<file path="src/rtl/bit_index_encoder_pkg.sv">
// Shared types for the bit index encoder: FSM state encoding and a constant log2 helper.
package enc_pkg;

    typedef enum logic {
        IDLE = 1'b0,
        SCAN = 1'b1
    } state_t;

    // Constant-foldable ceil(log2(value)); usable in parameter expressions.
    function automatic int clog2(input int value);
        int r;
        int v;
        r = 0;
        v = value - 1;
        while (v > 0) begin
            r = r + 1;
            v = v >> 1;
        end
        return r;
    endfunction

endpackage

</file>
<file path="src/rtl/prio_enc_comb.sv">
// Combinational priority encoder: index of the lowest (or highest) set bit of vec.
module prio_enc_comb
    import enc_pkg::*;
#(
    parameter int WIDTH     = 16,
    parameter bit MSB_FIRST = 1'b0,
    localparam int IDXW     = clog2(WIDTH)
) (
    input  logic [WIDTH-1:0] vec,
    output logic [IDXW-1:0]  idx,
    output logic             found
);

    // Scan from the low-priority end so the last hit written is the winner.
    always_comb begin
        idx = '0;
        for (int i = 0; i < WIDTH; i++) begin
            if (MSB_FIRST) begin
                if (vec[i]) idx = IDXW'(i);
            end else begin
                if (vec[WIDTH-1-i]) idx = IDXW'(WIDTH - 1 - i);
            end
        end
    end

    assign found = |vec;

endmodule

</file>
<file path="src/rtl/bit_index_encoder.sv">
// Registered priority encoder streaming the index of every set bit of an accepted
// request vector, one index per output handshake, in the configured priority order.
module bit_index_encoder
    import enc_pkg::*;
#(
    parameter int WIDTH     = 16,
    parameter bit MSB_FIRST = 1'b0,
    localparam int IDXW     = $clog2(WIDTH)
) (
    input  logic             clk,
    input  logic             rst,
    input  logic             in_valid,
    output logic             in_ready,
    input  logic [WIDTH-1:0] in_data,
    output logic             out_valid,
    input  logic             out_ready,
    output logic [IDXW-1:0]  out_idx,
    output logic             out_last,
    output logic             out_none,
    output logic [IDXW:0]    out_count,
    output state_t           dbg_state
);

    // Handshakes: a transfer happens on a rising edge where valid & ready are both
    // high; valid never depends on ready, and the producer holds its payload until
    // the transfer. in_ready is high only in IDLE, out_valid only in SCAN.

    state_t           state;
    state_t           state_nxt;
    logic             rdy_q;
    logic [WIDTH-1:0] mask;
    logic [IDXW:0]    count_q;
    logic [IDXW:0]    popcnt;
    logic [IDXW-1:0]  enc_idx;
    logic             enc_found;
    logic             single;
    logic             accept;
    logic             xfer;

    prio_enc_comb #(
        .WIDTH     (WIDTH),
        .MSB_FIRST (MSB_FIRST)
    ) u_enc (
        .vec   (mask),
        .idx   (enc_idx),
        .found (enc_found)
    );

    // Zero or exactly one bit left in the mask means this beat is the last one.
    assign single = ((mask & (mask - WIDTH'(1))) == '0);

    always_comb begin
        popcnt = '0;
        for (int i = 0; i < WIDTH; i++) begin
            popcnt = popcnt + {{IDXW{1'b0}}, in_data[i]};
        end
    end

    always_comb begin
        state_nxt = state;
        in_ready  = 1'b0;
        out_valid = 1'b0;
        out_last  = 1'b0;
        out_none  = 1'b0;
        accept    = 1'b0;
        xfer      = 1'b0;
        case (state)
            IDLE: begin
                in_ready = rdy_q;
                accept   = rdy_q & in_valid;
                if (accept) state_nxt = SCAN;
            end
            SCAN: begin
                out_valid = 1'b1;
                out_last  = single;
                out_none  = ~enc_found;
                xfer      = out_ready;
                if (xfer && single) state_nxt = IDLE;
            end
            default: state_nxt = IDLE;
        endcase
    end

    // rdy_q holds in_ready low during the reset cycle itself.
    always_ff @(posedge clk) begin
        if (rst) begin
            state   <= IDLE;
            rdy_q   <= 1'b0;
            mask    <= '0;
            count_q <= '0;
        end else begin
            state <= state_nxt;
            rdy_q <= 1'b1;
            if (accept) begin
                mask    <= in_data;
                count_q <= popcnt;
            end else if (xfer) begin
                mask[enc_idx] <= 1'b0;
            end
        end
    end

    assign out_idx   = enc_idx;
    assign out_count = count_q;
    assign dbg_state = state;

endmodule
</file>
<file path="config.mk">
export PLATFORM = ihp-sg13g2
export DESIGN_NAME = bit_index_encoder
export DESIGN_NICKNAME = d
export VERILOG_FILES = /design/src/rtl/bit_index_encoder_pkg.sv /design/src/rtl/prio_enc_comb.sv /design/src/rtl/bit_index_encoder.sv
export SDC_FILE = /design/constraint.sdc
export NUM_CORES = 1
export LEC_CHECK = 0
export ABC_AREA = 1
export BUFFER_PORTS_ARGS = -buffer_cell sg13g2_buf_4
export CELL_PAD_IN_SITES_DETAIL_PLACEMENT = 0
export CELL_PAD_IN_SITES_GLOBAL_PLACEMENT = 1
export CORE_MARGIN = 22
export CORE_UTILIZATION = 40
export DETAILED_ROUTE_END_ITERATION = 7
export PLACE_DENSITY_LB_ADDON = 0.1
export SYNTH_ARGS = -nofsm -noshare
export SYNTH_HDL_FRONTEND = slang
export SYNTH_SLANG_ARGS = --single-unit
</file>
<file path="constraint.sdc">
create_clock -name clk -period 4 [get_ports clk]
set_input_delay 1 -clock clk [delete_from_list [all_inputs] [get_ports clk]]
set_output_delay 1 -clock clk [all_outputs]
set_load 0.005 [all_outputs]
</file>
==> flow_summary.yaml, run 1 <==
cts:
  cts_sinks: 23
  cts_root_buf: "buf_4"
  numCtsBuffers: 5
  holdBufCountCts: 0
  cts_tree: "done"
  cts_resized: 0
  htreeDepth: 2
  clockBufferDepth: 2
  clk_pin_slew_worst_paths_ns: 0.04
  clock_latency_ns: 0.19
  cts_setup_buffers: 0
final_layout:
  area_delta_synth_final_pct: 21.7
  final_cells: 347
  finalNetCount: 368
  multi_input_area_um2: 1980
  drive_gt1_share_pct: 13.3
  fin_util_pct: 49.5
  num-fill-cells: 533
  layout_commonest_cell: "nand2_1"
  final_cell_area_um2: 4100
  layout_common_cells: "nand2_1, inv_1, buf_4"
  seqCellArea_um2: 1130
  antenna_cells: 0
global_routing:
  grt_start_max_net_pins: 9
  grtUsageTotal_pct: 5.89
  antenna_found_initial: 0
  first_global_vias: 2047
  grt-ovfl-total: 0
  grt_pass1_wl_um: 12100
timing:
  maxSlewViolCount: 0
  skew_ns: 0.00330
  relSlewSlack_pct: 86.1
  setup-violations-final: 0
  rsz0062_at_grt: "no"
  totalNegativeSetupSlack_ns: 0
  final-hold-violation-count: 0
  period_share_pct: 75.2
  drv_fanout: 0
  tightest_slew_ns: 0.348
  fin_crit_ns: 3.01
  max_freq_mhz: 333
hold_path:
  hold_end: "mask[0]$_SDFFE_PP0P_"
  hold_start: "mask[0]$_SDFFE_PP0P_"
  whs_path_depth: 2
  hp-class: "flip-flop to flip-flop"
drt:
  route.vias.total: 1948
  wirelength_um: 7400
  dr.pass1.iters: 4
  drc: 0
  top_layer: "Metal4"
  drtIter0Drc: 93
  metal3WireLength_um: 3100
  metal4_wirelength_um: 227
  ant_nets: 0
  avgViaCountPerCell: 5.61
  wire_per_inst_um: 21.3
  wl_metal2_um: 4070
synth:
  syn_inst: 284
  synth_top_cell_by_area: "dfrbpq_1"
  yosys-top-cells-area: "dfrbpq_1, nand2_1, nand3_1"
  yosys_most_used_dff: "dfrbpq_1"
  yosysWarnings: 1
  synth_top_area_share_pct: 33.5
  syn_area_um2: 3360
  ys_seq_elements: 23
  ys_types: 22
  avgSynthCellArea_um2: 11.8
  synth_seq_area_share_pct: 33.5
placed_design:
  dpl.hpwl_um: 6360
  post_dp_cell_area_um2: 4020
  place_congestion: 0.480
  dp_cells: 341
  port_buffers: 33
power:
  max-vdd-ir-drop_mv: 2.50
  power_density_nw_per_um2: 161
  power_leakage_nw: 273
  finalPower_w: 0.000657
die:
  nWellTaps: 0
  fp.dieW_um: 136
  std_cell_rows: 24
  die_h_um: 136
  initial_core_util_pct: 40.7
  coreArea_um2: 8270
  io_pins: 34
  die-area_um2: 18400
critical_path:
  setup.worst_path.class: "flip-flop to output port"
  reg2reg_slack_ns: 2.11
  r2r_cells: 23
  start_kind: "flip-flop"
  slowest_delay_ns: 0.24
  r2r_start: "mask[14]$_SDFFE_PP0P_"
  crit_fanout: 5
  critPathMostFrequentCell: "nand2_1"
  required_ns: 3.00
  crit_chain: "inv_1 -> nand2_1 -> nand2_1 -> nand2_1 -> nand2_1 -> nand2_1 -> nand2_1 -> nand2_1 -> nand2_1 -> nand2_1 -> nand2_1 -> nand2_1 -> nand2_1 -> nand2_1 -> nand2_1 -> nand2_1 -> nand3_1 -> nand2_1 -> nand2_1 -> nor2b_1 -> nand3_1 -> nor2_1 -> buf_4"
  critPathArrivalTime_ns: 2.01
  crit_path_top_delay_cell: "dfrbpq_1"
  end_kind: "output port"
  r2r_end: "dbg_state$_SDFF_PP0_"
outcome:
  status: "completed"
flow_run:
  cap_violations: 0
[final cells by class]
type	count	area share, %
Multi-Input combinational cell	216	48.3
Sequential cell	23	27.5
Timing Repair Buffer	42	13.3
Inverter	37	4.92
Tie cell	23	4.08
Clock buffer	5	1.77
Clock inverter	1	0.133
[cell usage after synthesis, types with 4 or more instances]
cell type and count:
nand2_1 61, inv_1 37, nand3_1 31, a21oi_1 29
dfrbpq_1 23, nor2_1 22, a22oi_1 17, xnor2_1 14
o21ai_1 11, buf_1 7, nand2b_1 5, nand4_1 5
nor2b_1 4
[logic make-up (layout without fill, tap and decap cells)]
group	count (synthesis)	in the layout	synth area share, %
compound gates	58	58	16.7
xor+xnor	17	17	7.34
buf+inv	44	85	7.50
flops	23	23	33.5
other cells	1	23	0.216
simple gates	141	141	34.7
[report_power, final]
part / switching [W] / internal [W] / total, W
combinational: 0.000129 / 0.0000936 / 0.000222
sequential: 0.00000876 / 0.000328 / 0.000337
clock: 0.0000512 / 0.0000469 / 0.0000983
[sequential cells by signal, indices dropped and copies added (netlist names)]
signal     flops
mask          16
out_count      5
dbg_state      1
rdy_q          1
[worst max path at each step]
stage	to	cells after the start	slack [ns]	startpoint
after floorplan	out_count[3]$_SDFFE_PP0P_	16	1.51	in_data[0]
after global placement	out_count[3]$_SDFFE_PP0P_	17	1.19	in_data[0]
after detailed placement	out_count[3]$_SDFFE_PP0P_	17	1.16	in_data[0]
after CTS	out_last	22	1.0	mask[14]$_SDFFE_PP0P_
after global routing	out_last	23	0.70	mask[14]$_SDFFE_PP0P_
final	out_last	23	0.99	mask[14]$_SDFFE_PP0P_
[stage by stage]
step,setup WS [ns],hold WS (ns)
detailed placement,1.16,0.316
CTS,0.998,0.328
global placement,1.19,0.315
global route,0.695,0.352
floorplan,1.51,0.289
finish,0.993,0.324
[metal layers]
layer	vias up	GRT usage [%]
Metal1	1064	-
Metal2	856	15.6
Metal3	28	8.87
Metal4	0	0
Metal5	-	0
[critical path, delay by kind of cell (launching register included)]
family	cells	cell delay, ns
buffers and inverters	2	0.16
flip-flops	1	0.24
AND/OR/NAND/NOR	21	1.43
(Power assumes the default switching activity.)
==> inputs of run 2 (changes only) <==
Clock period 4 ns to 3.05 ns, I/O delays scaled along.
==> run 2 against run 1 <==
  * Total power up 31%
  * Via count grew 0.62%
  * Sequential share of layout area about the same
  * Register-to-register slack worse by 0.91 ns
  * Largest cell class unchanged
  * Highest routed layer unchanged
==> flow_summary.yaml, run 2 (synthesized netlist as in run 1, its figures left out) <==
power:
  sw_frac_of_total_pct: 28.8
  max-vdd-ir-drop_mv: 3.28
  intPower_w: 0.000615
  pwr-share-comb_pct: 33.9
  power_leakage_nw: 271
  power_switching_w: 0.000249
  power_density_nw_per_um2: 211
  p_clk_share_pct: 15.0
  pwr-share-seq_pct: 51.1
  finalPower_w: 0.000864
timing:
  period_share_pct: 88.9
  skew_ns: 0.00351
  max_freq_mhz: 369
  fin_crit_ns: 2.71
  totalNegativeSetupSlack_ns: 0
  rsz0062_at_grt: "no"
  tightest_slew_ns: 0.352
  final-hold-violation-count: 0
  setup-violations-final: 0
  relSlewSlack_pct: 86.0
  drv_fanout: 0
  maxSlewViolCount: 0
final_layout:
  num-fill-cells: 539
  layout_commonest_cell: "nand2_1"
  antenna_cells: 0
  regMostFlops: "mask"
  drive_gt1_share_pct: 13.5
  layout_common_cells: "nand2_1, inv_1, buf_4"
  final_cell_area_um2: 4100
  finalNetCount: 368
  largest_reg_flops: 16
  area_delta_synth_final_pct: 21.8
drt:
  drtIter0Drc: 97
  ant_nets: 0
  drc: 0
  dr.pass1.iters: 4
  wirelength_um: 7430
  route.vias.total: 1960
  avgViaCountPerCell: 5.65
  wire_per_inst_um: 21.4
critical_path:
  reg2reg_slack_ns: 1.20
  critPathLaunch: "mask[12]$_SDFFE_PP0P_"
  crit_path_top_delay_cell: "a21oi_1"
  crit_path_end: "out_last"
  end_kind: "output port"
  crit_chain: "nor2_1 -> o21ai_1 -> nand3_1 -> nand3_1 -> nand3_1 -> nand3_1 -> a21oi_1 -> inv_1 -> nor2_1 -> nand2_1 -> nand2_1 -> nand2_1 -> nor3_1 -> nand3_1 -> nor2_1 -> buf_4"
  required_ns: 2.29
  slowest_delay_ns: 0.22
  critPathArrivalTime_ns: 1.95
  r2r_start: "mask[12]$_SDFFE_PP0P_"
  setup.worst_path.class: "flip-flop to output port"
  crit_fanout: 8
  critPathMostFrequentCell: "nand3_1"
  start_kind: "flip-flop"
  r2r_end: "dbg_state$_SDFF_PP0_"
  r2r_cells: 16
cts:
  cts_setup_buffers: 0
  numCtsBuffers: 5
  clockBufferDepth: 2
  clock_latency_ns: 0.19
  cts_tree: "done"
  clk_pin_slew_worst_paths_ns: 0.05
  htreeDepth: 2
  cts_root_buf: "buf_4"
  cts_sinks: 23
die:
  nWellTaps: 0
  fp.dieW_um: 136
  die_h_um: 136
  initial_core_util_pct: 40.7
  die-area_um2: 18400
  std_cell_rows: 24
  io_pins: 34
  coreArea_um2: 8270
global_routing:
  grtUsageTotal_pct: 5.91
  antenna_found_initial: 0
  grt-ovfl-total: 0
  grt_pass1_wl_um: 12200
  first_global_vias: 2049
  grt_start_max_net_pins: 9
placed_design:
  port_buffers: 33
  place_congestion: 0.480
  dpl.hpwl_um: 6370
  post_dp_cell_area_um2: 4020
hold_path:
  hp-class: "flip-flop to flip-flop"
flow_run:
  cap_violations: 0
outcome:
  status: "completed"
run 2: cell count changes in the layout (fill, tap and decap cells not counted):
cell     change
nand2_2      +1
nand2_1      -1
run 2: through the flow:
step	worst slack, ns	utilization [%]	hold WS [ns]	std cells
4_1_cts	0.286	49.5	0.328	347
3_5_place_dp	0.448	48.6	0.316	341
5_1_grt	0.0338	49.5	0.352	347
6_report	0.337	49.5	0.325	347
2_1_floorplan	0.793	-	0.289	306
3_3_place_gp	0.478	48.6	0.315	341
run 2: power by group through the flow:
stage / combinational, W / clock (W) / sequential, W
3_5_place_dp: 0.000293 / 0 / 0.000447
3_3_place_gp: 0.000293 / 0 / 0.000447
2_1_floorplan: 0.000202 / 0 / 0.000443
4_1_cts: 0.000295 / 0.000133 / 0.000442
6_report: 0.000292 / 0.000130 / 0.000442
5_1_grt: 0.000331 / 0.000143 / 0.000443
run 2: area by class of cell:
type | instances | area [um^2] | share of cell area [%]
inverters | 37 | 201 | 4.91
clock buffers | 5 | 72.6 | 1.77
clock inverters | 1 | 5.44 | 0.133
repair buffers | 42 | 544 | 13.3
multi-input cells | 216 | 1980 | 48.3
flip-flops and latches | 23 | 1130 | 27.5
tie cells | 23 | 167 | 4.07
run 2: routing by layer:
layer | GRT usage [%] | up-vias | wire length [um]
Metal1 | - | 1065 | -
Metal2 | 15.6 | 870 | 4070
Metal3 | 8.89 | 25 | 3140
Metal4 | 0 | 0 | 225
Metal5 | 0 | - | 0
run 2: worst min path at each step:
stage	start	end	cells after the start
2_1_floorplan	mask[0]$_SDFFE_PP0P_	mask[0]$_SDFFE_PP0P_	2
3_5_place_dp	mask[0]$_SDFFE_PP0P_	mask[0]$_SDFFE_PP0P_	2
6_report	mask[0]$_SDFFE_PP0P_	mask[0]$_SDFFE_PP0P_	2
5_1_grt	mask[0]$_SDFFE_PP0P_	mask[0]$_SDFFE_PP0P_	2
4_1_cts	mask[0]$_SDFFE_PP0P_	mask[0]$_SDFFE_PP0P_	2
3_3_place_gp	mask[0]$_SDFFE_PP0P_	mask[0]$_SDFFE_PP0P_	2
run 2: worst max-delay path: cells and delay by family (launching register included):
| family | cells | cell delay, ns |
|---|---|---|
| simple gates | 12 | 0.95 |
| buf+inv | 2 | 0.30 |
| compound gates | 2 | 0.29 |
| flops | 1 | 0.21 |
run 2: what timing repair did:
item / in CTS / in global routing
setup endpoints to repair: 0 / 1
resized for setup: 0 / 1
hold buffers: 0 / 0
==> inputs of run 3 (changes only) <==
==> constraint.sdc (replaced) <==
create_clock -name clk -period 3.05 [get_ports clk]
set_input_delay 0.4575 -clock clk [delete_from_list [all_inputs] [get_ports clk]]
set_output_delay 0.4575 -clock clk [all_outputs]
set_load 0.005 [all_outputs]
==> run 3 against run 2 <==
  * Worst setup slack improved by 0.27 ns
  * First-iteration DRC count decreased by 21%
  * Non-clock buffer count is the same
  * Clock power is essentially flat
  * Sequential share of layout area hardly changed
  * Via count is 0.36% lower
  * Sequential power is essentially flat
  * Cell area is essentially flat
  * Die area unchanged
  * Critical endpoint unchanged
  * Largest cell class unchanged
  * Largest power group unchanged
==> flow_summary.yaml, run 3 (synthesized netlist as in run 1, its figures left out) <==
drt:
  ant_nets: 0
  wirelength_um: 7380
  wire_per_inst_um: 21.3
  drtIter0Drc: 77
  avgViaCountPerCell: 5.63
  route.vias.total: 1953
  drc: 0
  dr.pass1.iters: 4
die:
  fp.dieW_um: 136
  nWellTaps: 0
  coreArea_um2: 8270
  die_h_um: 136
  initial_core_util_pct: 40.7
  die-area_um2: 18400
  std_cell_rows: 24
  io_pins: 34
critical_path:
  start_kind: "flip-flop"
  setup.worst_path.class: "flip-flop to output port"
  critPathMostFrequentCell: "nand2_1"
  end_kind: "output port"
  crit_path_top_delay_cell: "dfrbpq_1"
  critPathArrivalTime_ns: 1.99
  crit_fanout: 5
  crit_chain: "inv_1 -> nand2_1 -> nand2_1 -> nand2_1 -> nand2_1 -> nand2_1 -> nand2_1 -> nand2_1 -> nand2_1 -> nand2_1 -> nand2_1 -> nand2_1 -> nand2_1 -> nand2_1 -> nand2_1 -> nand2_1 -> nand3_1 -> nand2_1 -> nor2b_1 -> nand3_1 -> nor2_1 -> buf_4"
  reg2reg_slack_ns: 1.18
  required_ns: 2.59
  slowest_delay_ns: 0.24
timing:
  rsz0062_at_grt: "no"
  relSlewSlack_pct: 86.2
  max_freq_mhz: 409
  skew_ns: 0.00302
  tightest_slew_ns: 0.345
  maxSlewViolCount: 0
  final-hold-violation-count: 0
  period_share_pct: 80.2
  setup-violations-final: 0
  totalNegativeSetupSlack_ns: 0
  fin_crit_ns: 2.45
  drv_fanout: 0
cts:
  clockBufferDepth: 2
  clk_pin_slew_worst_paths_ns: 0.04
  clock_latency_ns: 0.19
  holdBufCountCts: 0
  cts_resized: 0
  cts_root_buf: "buf_4"
  cts_sinks: 23
  htreeDepth: 2
  cts_tree: "done"
  numCtsBuffers: 5
  cts_setup_buffers: 0
power:
  max-vdd-ir-drop_mv: 3.29
  power_density_nw_per_um2: 210
  intPower_w: 0.000614
  pwr-share-comb_pct: 33.8
  p_clk_share_pct: 14.9
  power_leakage_nw: 273
  pwr-share-seq_pct: 51.3
  sw_frac_of_total_pct: 28.7
  power_switching_w: 0.000247
outcome:
  status: "completed"
final_layout:
  layout_commonest_cell: "nand2_1"
  finalNetCount: 368
  regMostFlops: "mask"
  largest_reg_flops: 16
  drive_gt1_share_pct: 13.3
  fin_util_pct: 49.5
  layout_common_cells: "nand2_1, inv_1, buf_4"
  antenna_cells: 0
  area_delta_synth_final_pct: 21.7
global_routing:
  antenna_found_initial: 0
  grt_pass1_wl_um: 12200
  grtUsageTotal_pct: 5.89
  first_global_vias: 2046
  grt_start_max_net_pins: 9
  grt-ovfl-total: 0
placed_design:
  port_buffers: 33
  dpl.hpwl_um: 6360
  place_congestion: 0.480
hold_path:
  hp-class: "flip-flop to flip-flop"
flow_run:
  cap_violations: 0
[run 3: cell types whose count changed in the layout (fill, tap and decap cells not counted)]
| cell | before | now |
|---|---|---|
| nand2_1 | 60 | 61 |
| nand2_2 | 4 | 3 |
[run 3: cell type report]
class                           instances  area [um^2]
Clock buffer                            5         72.6
Clock inverter                          1         5.44
Fill cell                             533         4180
Inverter                               37          201
Multi-Input combinational cell        216         1980
Sequential cell                        23         1130
Tie cell                               23          167
Timing Repair Buffer                   42          544
[run 3: power groups by stage]
| stage | clock (W) | combinational, W | sequential, W |
|---|---|---|---|
| floorplan | 0 | 0.000202 | 0.000443 |
| global placement | 0 | 0.000293 | 0.000447 |
| detailed placement | 0 | 0.000293 | 0.000447 |
| CTS | 0.000133 | 0.000295 | 0.000442 |
| global route | 0.000143 | 0.000331 | 0.000443 |
| finish | 0.000129 | 0.000291 | 0.000442 |
[run 3: metal layers]
layer	track usage, %	routed length, um	part of all wire, %	vias to the layer above
Metal1	-	-	-	1064
Metal2	15.6	4090	55	858
Metal3	8.85	3080	42	31
Metal4	0	207	2.8	0
Metal5	0	0	0	-
[run 3: worst max-delay path, delay by kind of cell (launching register included)]
| kind | cells | cell delay, ns |
|---|---|---|
| DFF | 1 | 0.24 |
| and+or+nand+nor | 20 | 1.40 |
| buffers and inverters | 2 | 0.16 |
[run 3: metrics by stage]
step | cell area, um^2 | hold WS, ns | setup slack [ns] | power [W] | cells
3_5_place_dp | 4020 | 0.316 | 0.755 | 0.000740 | 341
6_report | 4100 | 0.324 | 0.604 | 0.000862 | 347
2_1_floorplan | 3520 | 0.289 | 1.10 | 0.000645 | 306
5_1_grt | 4100 | 0.352 | 0.288 | 0.000917 | 347
4_1_cts | 4100 | 0.328 | 0.590 | 0.000870 | 347
3_3_place_gp | 4020 | 0.315 | 0.783 | 0.000740 | 341
[run 3: final timing paths]
| path | start | endpoint | cells past startpoint |
|---|---|---|---|
| max reg2reg | mask[14]$_SDFFE_PP0P_ | dbg_state$_SDFF_PP0_ | 22 |
| max | mask[14]$_SDFFE_PP0P_ | out_last | 22 |
| min | mask[0]$_SDFFE_PP0P_ | mask[0]$_SDFFE_PP0P_ | 2 |
| min reg2reg | mask[0]$_SDFFE_PP0P_ | mask[0]$_SDFFE_PP0P_ | 2 |
